==> config.mk <==
export PLATFORM = ihp-sg13g2
export DESIGN_NAME = adc_spi_responder
export DESIGN_NICKNAME = d
export VERILOG_FILES = /design/src/rtl/adc_spi_responder.sv
export SDC_FILE = /design/constraint.sdc
export NUM_CORES = 1
export LEC_CHECK = 0
export BUFFER_PORTS_ARGS = -buffer_cell sg13g2_buf_2
export CAP_MARGIN = 20
export CORE_MARGIN = 24
export CORE_UTILIZATION = 30
export DETAILED_ROUTE_END_ITERATION = 7
export SLEW_MARGIN = 20
export SYNTH_ARGS = -nofsm -noshare
export SYNTH_HDL_FRONTEND = slang
export SYNTH_SLANG_ARGS = --single-unit
==> constraint.sdc <==
create_clock -name iCLK -period 4.4 [get_ports iCLK]
set_clock_uncertainty 0.1 [all_clocks]
set_input_delay 0.44 -clock iCLK [delete_from_list [all_inputs] [get_ports iCLK]]
set_output_delay 0.44 -clock iCLK [all_outputs]
set_load 0.005 [all_outputs]
==> src/rtl/adc_spi_responder.sv <==
// SPI responder model of the touch-panel digitizer ADC: decodes the control byte,
// flags BUSY for one DCLK period, then returns a 12- or 8-bit X/Y sample MSB first.
module adc_spi_responder #(
  parameter int unsigned SYNC_STAGES = 2
) (
  input  logic        iCLK,
  input  logic        iRST_n,
  input  logic        iADC_DCLK,
  input  logic        iADC_CS,
  input  logic        iADC_DIN,
  output logic        oADC_DOUT,
  output logic        oADC_BUSY,
  output logic        oADC_PENIRQ_n,
  input  logic [11:0] iX_POS,
  input  logic [11:0] iY_POS,
  input  logic        iPEN_DOWN,
  output logic [7:0]  oCMD,
  output logic        oCMD_VALID
);

  localparam int unsigned SAMPLE_W = 12;
  localparam int unsigned CMD_W    = 8;
  localparam int unsigned CNT_W    = 4;

  typedef enum logic [2:0] {
    IDLE = 3'd0,
    CMD  = 3'd1,
    CONV = 3'd2,
    BUSY = 3'd3,
    DATA = 3'd4
  } state_t;

  logic [SYNC_STAGES-1:0] dclk_sync;
  logic [SYNC_STAGES-1:0] cs_sync;
  logic [SYNC_STAGES-1:0] din_sync;
  logic                   dclk_d;

  logic dclk_s;
  logic cs_s;
  logic din_s;
  logic dclk_rise;
  logic dclk_fall;

  state_t              state;
  logic [CMD_W-2:0]    cmd_sr;
  logic [CNT_W-1:0]    bit_cnt;
  logic [SAMPLE_W-1:0] data_sr;
  logic                mode_q;
  logic [SAMPLE_W-1:0] sel_sample_c;
  logic [CNT_W-1:0]    last_bit_c;

  // Pin synchronizers; CS resets deasserted so nothing starts until the master selects us
  always_ff @(posedge iCLK or negedge iRST_n) begin
    if (!iRST_n) begin
      dclk_sync <= '0;
      cs_sync   <= '1;
      din_sync  <= '0;
      dclk_d    <= 1'b0;
    end else begin
      dclk_sync <= {dclk_sync[SYNC_STAGES-2:0], iADC_DCLK};
      cs_sync   <= {cs_sync[SYNC_STAGES-2:0], iADC_CS};
      din_sync  <= {din_sync[SYNC_STAGES-2:0], iADC_DIN};
      dclk_d    <= dclk_sync[SYNC_STAGES-1];
    end
  end

  assign dclk_s    = dclk_sync[SYNC_STAGES-1];
  assign cs_s      = cs_sync[SYNC_STAGES-1];
  assign din_s     = din_sync[SYNC_STAGES-1];
  assign dclk_rise = dclk_s & ~dclk_d;
  assign dclk_fall = ~dclk_s & dclk_d;

  // Channel select from A2..A0 of the byte being completed (cmd_sr[5:3] == A2..A0)
  always_comb begin
    sel_sample_c = '0;
    if (cmd_sr[5:3] == 3'b101) begin
      sel_sample_c = iX_POS;
    end else if (cmd_sr[5:3] == 3'b001) begin
      sel_sample_c = iY_POS;
    end
  end

  assign last_bit_c = mode_q ? CNT_W'(8) : CNT_W'(12);

  always_ff @(posedge iCLK or negedge iRST_n) begin
    if (!iRST_n) begin
      state         <= IDLE;
      cmd_sr        <= '0;
      bit_cnt       <= '0;
      data_sr       <= '0;
      mode_q        <= 1'b0;
      oADC_DOUT     <= 1'b0;
      oADC_BUSY     <= 1'b0;
      oADC_PENIRQ_n <= 1'b1;
      oCMD          <= '0;
      oCMD_VALID    <= 1'b0;
    end else begin
      oCMD_VALID <= 1'b0;
      if (cs_s) begin
        state         <= IDLE;
        oADC_BUSY     <= 1'b0;
        oADC_DOUT     <= 1'b0;
        oADC_PENIRQ_n <= ~iPEN_DOWN;
      end else begin
        case (state)
          IDLE: begin
            oADC_PENIRQ_n <= ~iPEN_DOWN;
            if (dclk_rise && din_s) begin
              cmd_sr  <= (CMD_W-1)'(1);
              bit_cnt <= CNT_W'(1);
              state   <= CMD;
            end
          end
          CMD: begin
            if (dclk_rise) begin
              if (bit_cnt == CNT_W'(7)) begin
                oCMD       <= {cmd_sr, din_s};
                oCMD_VALID <= 1'b1;
                data_sr    <= sel_sample_c;
                mode_q     <= cmd_sr[2];
                state      <= CONV;
              end else begin
                cmd_sr  <= {cmd_sr[CMD_W-3:0], din_s};
                bit_cnt <= bit_cnt + CNT_W'(1);
              end
            end
          end
          CONV: begin
            if (dclk_fall) begin
              oADC_BUSY <= 1'b1;
              state     <= BUSY;
            end
          end
          BUSY: begin
            if (dclk_fall) begin
              oADC_BUSY <= 1'b0;
              oADC_DOUT <= data_sr[SAMPLE_W-1];
              data_sr   <= {data_sr[SAMPLE_W-2:0], 1'b0};
              bit_cnt   <= CNT_W'(1);
              state     <= DATA;
            end
          end
          DATA: begin
            if (dclk_fall) begin
              if (bit_cnt == last_bit_c) begin
                oADC_DOUT <= 1'b0;
                state     <= IDLE;
              end else begin
                oADC_DOUT <= data_sr[SAMPLE_W-1];
                data_sr   <= {data_sr[SAMPLE_W-2:0], 1'b0};
                bit_cnt   <= bit_cnt + CNT_W'(1);
              end
            end
          end
          default: state <= IDLE;
        endcase
      end
    end
  end

endmodule

==> flow_summary.toml <==
[critical_path]
regToRegSetupSlack_ps = 2450
critical_path.max_fanout = 8
reg2reg_to = "data_sr[2]"
r2r_cells = 7
start_kind = "flip-flop"
endpoint_kind = "flip-flop"
required_ps = 4410
critical_path_arrival_ps = 1960
critPathKind = "flip-flop to flip-flop"
r2r_start = "state[2]"

[clocking]
cts-root-buf = "buf_4"
clock-sinks = 45
postCtsSetupRepairBufs = 0
cts_buffer_depth = 2
cts_buffers = 9
cts_tree = "done"
ctsHoldBuffers = 0
cts_resized = 0
h-tree-depth = 3
clk_latency_ps = 230
cts.clk_slew.worst_paths_ps = 50

[grt]
antenna_found_initial = 0
track_usage = 0.03869
grt_pass1_vias = 1971
grt-ovfl-total = 0
grt_max_degree = 9
grt_pass1_wl_um = 12320

[place]
portBuffers = 41
postPlaceCellArea_um2 = 4610
post-dp-hpwl_um = 5914
gp_congestion = 0.5444

[timing]
post-route-period-util = 0.4421
worstMarginPinSlew_ps = 466.5
finalWorstPathRequiredPeriod_ps = 1945
tns_ps = 0
finalSetupViolCount = 0
drv_fanout = 0
slew_headroom = 0.8140
rsz0062_at_grt = "false"
slew_violations = 0
hold_viol_final = 0
max_freq_mhz = 514.1

[synth]
synth.net_count = 266
yosysWarnings = 1
syn_area_um2 = 4213
synth_flop_cell = "dfrbpq_1"
synth_common_cells = "45 x dfrbpq_1, 22 x a21o_1, 22 x mux2_1, 22 x nor2b_1, 18 x a21oi_1"
yosysTopAreaCellShare = 0.5233
ys_types = 25
synthCells = 236
yosys-top-cells-area = "dfrbpq_1 52%, mux2_1 9.5%, a21o_1 6.6%"
synth-seq-cells = 45
synth_most_common_cell = "dfrbpq_1"
ys_seq_area_frac = 0.5233
avgSynthCellArea_um2 = 17.85
synth_area_leader_cell = "dfrbpq_1"

[finish]
multi_input_comb_area_um2 = 1842
regArea_um2 = 2205
n_antenna_cell = 0
nets = 324
num-fill-cells = 868
drive_above_1_share = 0.1797
area_growth_pct = 12.92
design_area_um2 = 4757

[drt]
antenna_left = 0
first_pass_iters = 4
viasPerCell = 6.342
post_drt_wl_per_cell_um = 25.72
drc = 0
finalWirelength_um = 7587
drtIter0Drc = 103
vias = 1871

[floorplan]
ios = 42
dieArea_um2 = 27720
core_um2 = 13390
initial_core_util = 0.3146
dieHeight_um = 166.5
die_width_um = 166.5
row_count = 30
well_tap_count = 0

[run_status]
status = "finished, final reports clean"

[worst_hold_path]
holdPathStages = 0
hp-start = "din_sync[0]"
hold_end = "din_sync[1]"
hp-class = "flip-flop to flip-flop"

[power_and_ir_drop]
ir_drop_mv = 3.553
finalPower_w = 0.0008706
leakagePower_nw = 558.8
powerDensity_nw_per_um2 = 183.0

[run]
maxCapViolations = 0
==> registers in the layout (all words and copies together), names as in the netlist <==
register	flops
bit_cnt	4
cmd_sr	7
cs_sync	2
data_sr	12
dclk_d	1
dclk_sync	2
din_sync	2
oADC_BUSY	1
oADC_DOUT	1
oADC_PENIRQ_n	1
oCMD	8
oCMD_VALID	1
state	3
==> power breakdown <==
part | internal (W) | switching [W]
clock network | 0.0000772 | 0.0000892
registers | 0.000584 | 0.0000177
logic | 0.0000464 | 0.0000555
total | 0.000708 | 0.000162
==> critical path: stages (launching register included) <==
cell	delay (ps)
dfrbpq_1	210
buf_1	140
nand2b_1	210
nor2_2	150
a22oi_1	100
a221oi_1	420
buf_1	290
mux2_1	210
==> layer usage <==
layer	GRT usage	vias to the layer above	routed length, um
Metal1	-	983	-
Metal2	0.09255	844	3774
Metal3	0.06484	44	3622
Metal4	0.0003191	0	190
Metal5	0	-	0
==> logic make-up (layout without fill, tap and decap cells) <==
group	after synthesis	in the layout	share of synthesized area
AO/OA/AOI/OAI	57	57	0.1485
XOR/XNOR	1	1	0.003445
multiplexers	22	22	0.09475
buffers and inverters	23	82	0.03962
AND/OR/NAND/NOR	88	88	0.1904
flip-flops	45	45	0.5233
==> cell usage in the layout (no fill, tap or decap), types with 4 or more instances in the layout <==
cell / synthesis / final
a21o_1: 22 / 22
a21oi_1: 18 / 18
a221oi_1: 4 / 4
a22oi_1: 4 / 4
buf_1: 11 / 19
buf_2: 1 / 41
buf_4: 0 / 9
dfrbpq_1: 45 / 45
inv_1: 10 / 13
mux2_1: 22 / 22
nand2_1: 9 / 9
nand2b_1: 9 / 9
nand3_1: 9 / 9
nand4_1: 4 / 4
nor2_1: 9 / 9
nor2b_1: 22 / 22
nor3_1: 16 / 16
o21ai_1: 9 / 9
==> how the worst max path moves through the flow <==
stage	end	slack, ps	depth (start not counted)	from
2_1_floorplan	data_sr[10]	3000	6	state[0]
3_3_place_gp	data_sr[7]	2600	7	state[2]
3_5_place_dp	data_sr[1]	2500	7	state[2]
4_1_cts	data_sr[2]	2480	7	state[2]
5_1_grt	data_sr[1]	2280	7	state[2]
6_report	data_sr[2]	2450	7	state[2]
==> metrics by stage <==
step	worst slack, ps	hold WS [ps]	utilization	std cells
6_report	2455	93.73	0.3553	295
5_1_grt	2281	104.3	0.3553	295
4_1_cts	2483	92.96	0.3553	295
3_5_place_dp	2505	86.41	0.3443	283
3_3_place_gp	2597	85.41	0.3443	283
2_1_floorplan	3004	83.58	-	236
==> layout make-up <==
cell class,instances,area share
sequential,45,0.4634
clock inverter,3,0.003432
timing repair buffer,60,0.1072
multi-input combinational,168,0.3871
inverter,10,0.01144
clock buffer,9,0.02746
Note: power is estimated with default switching activity, not from simulation.
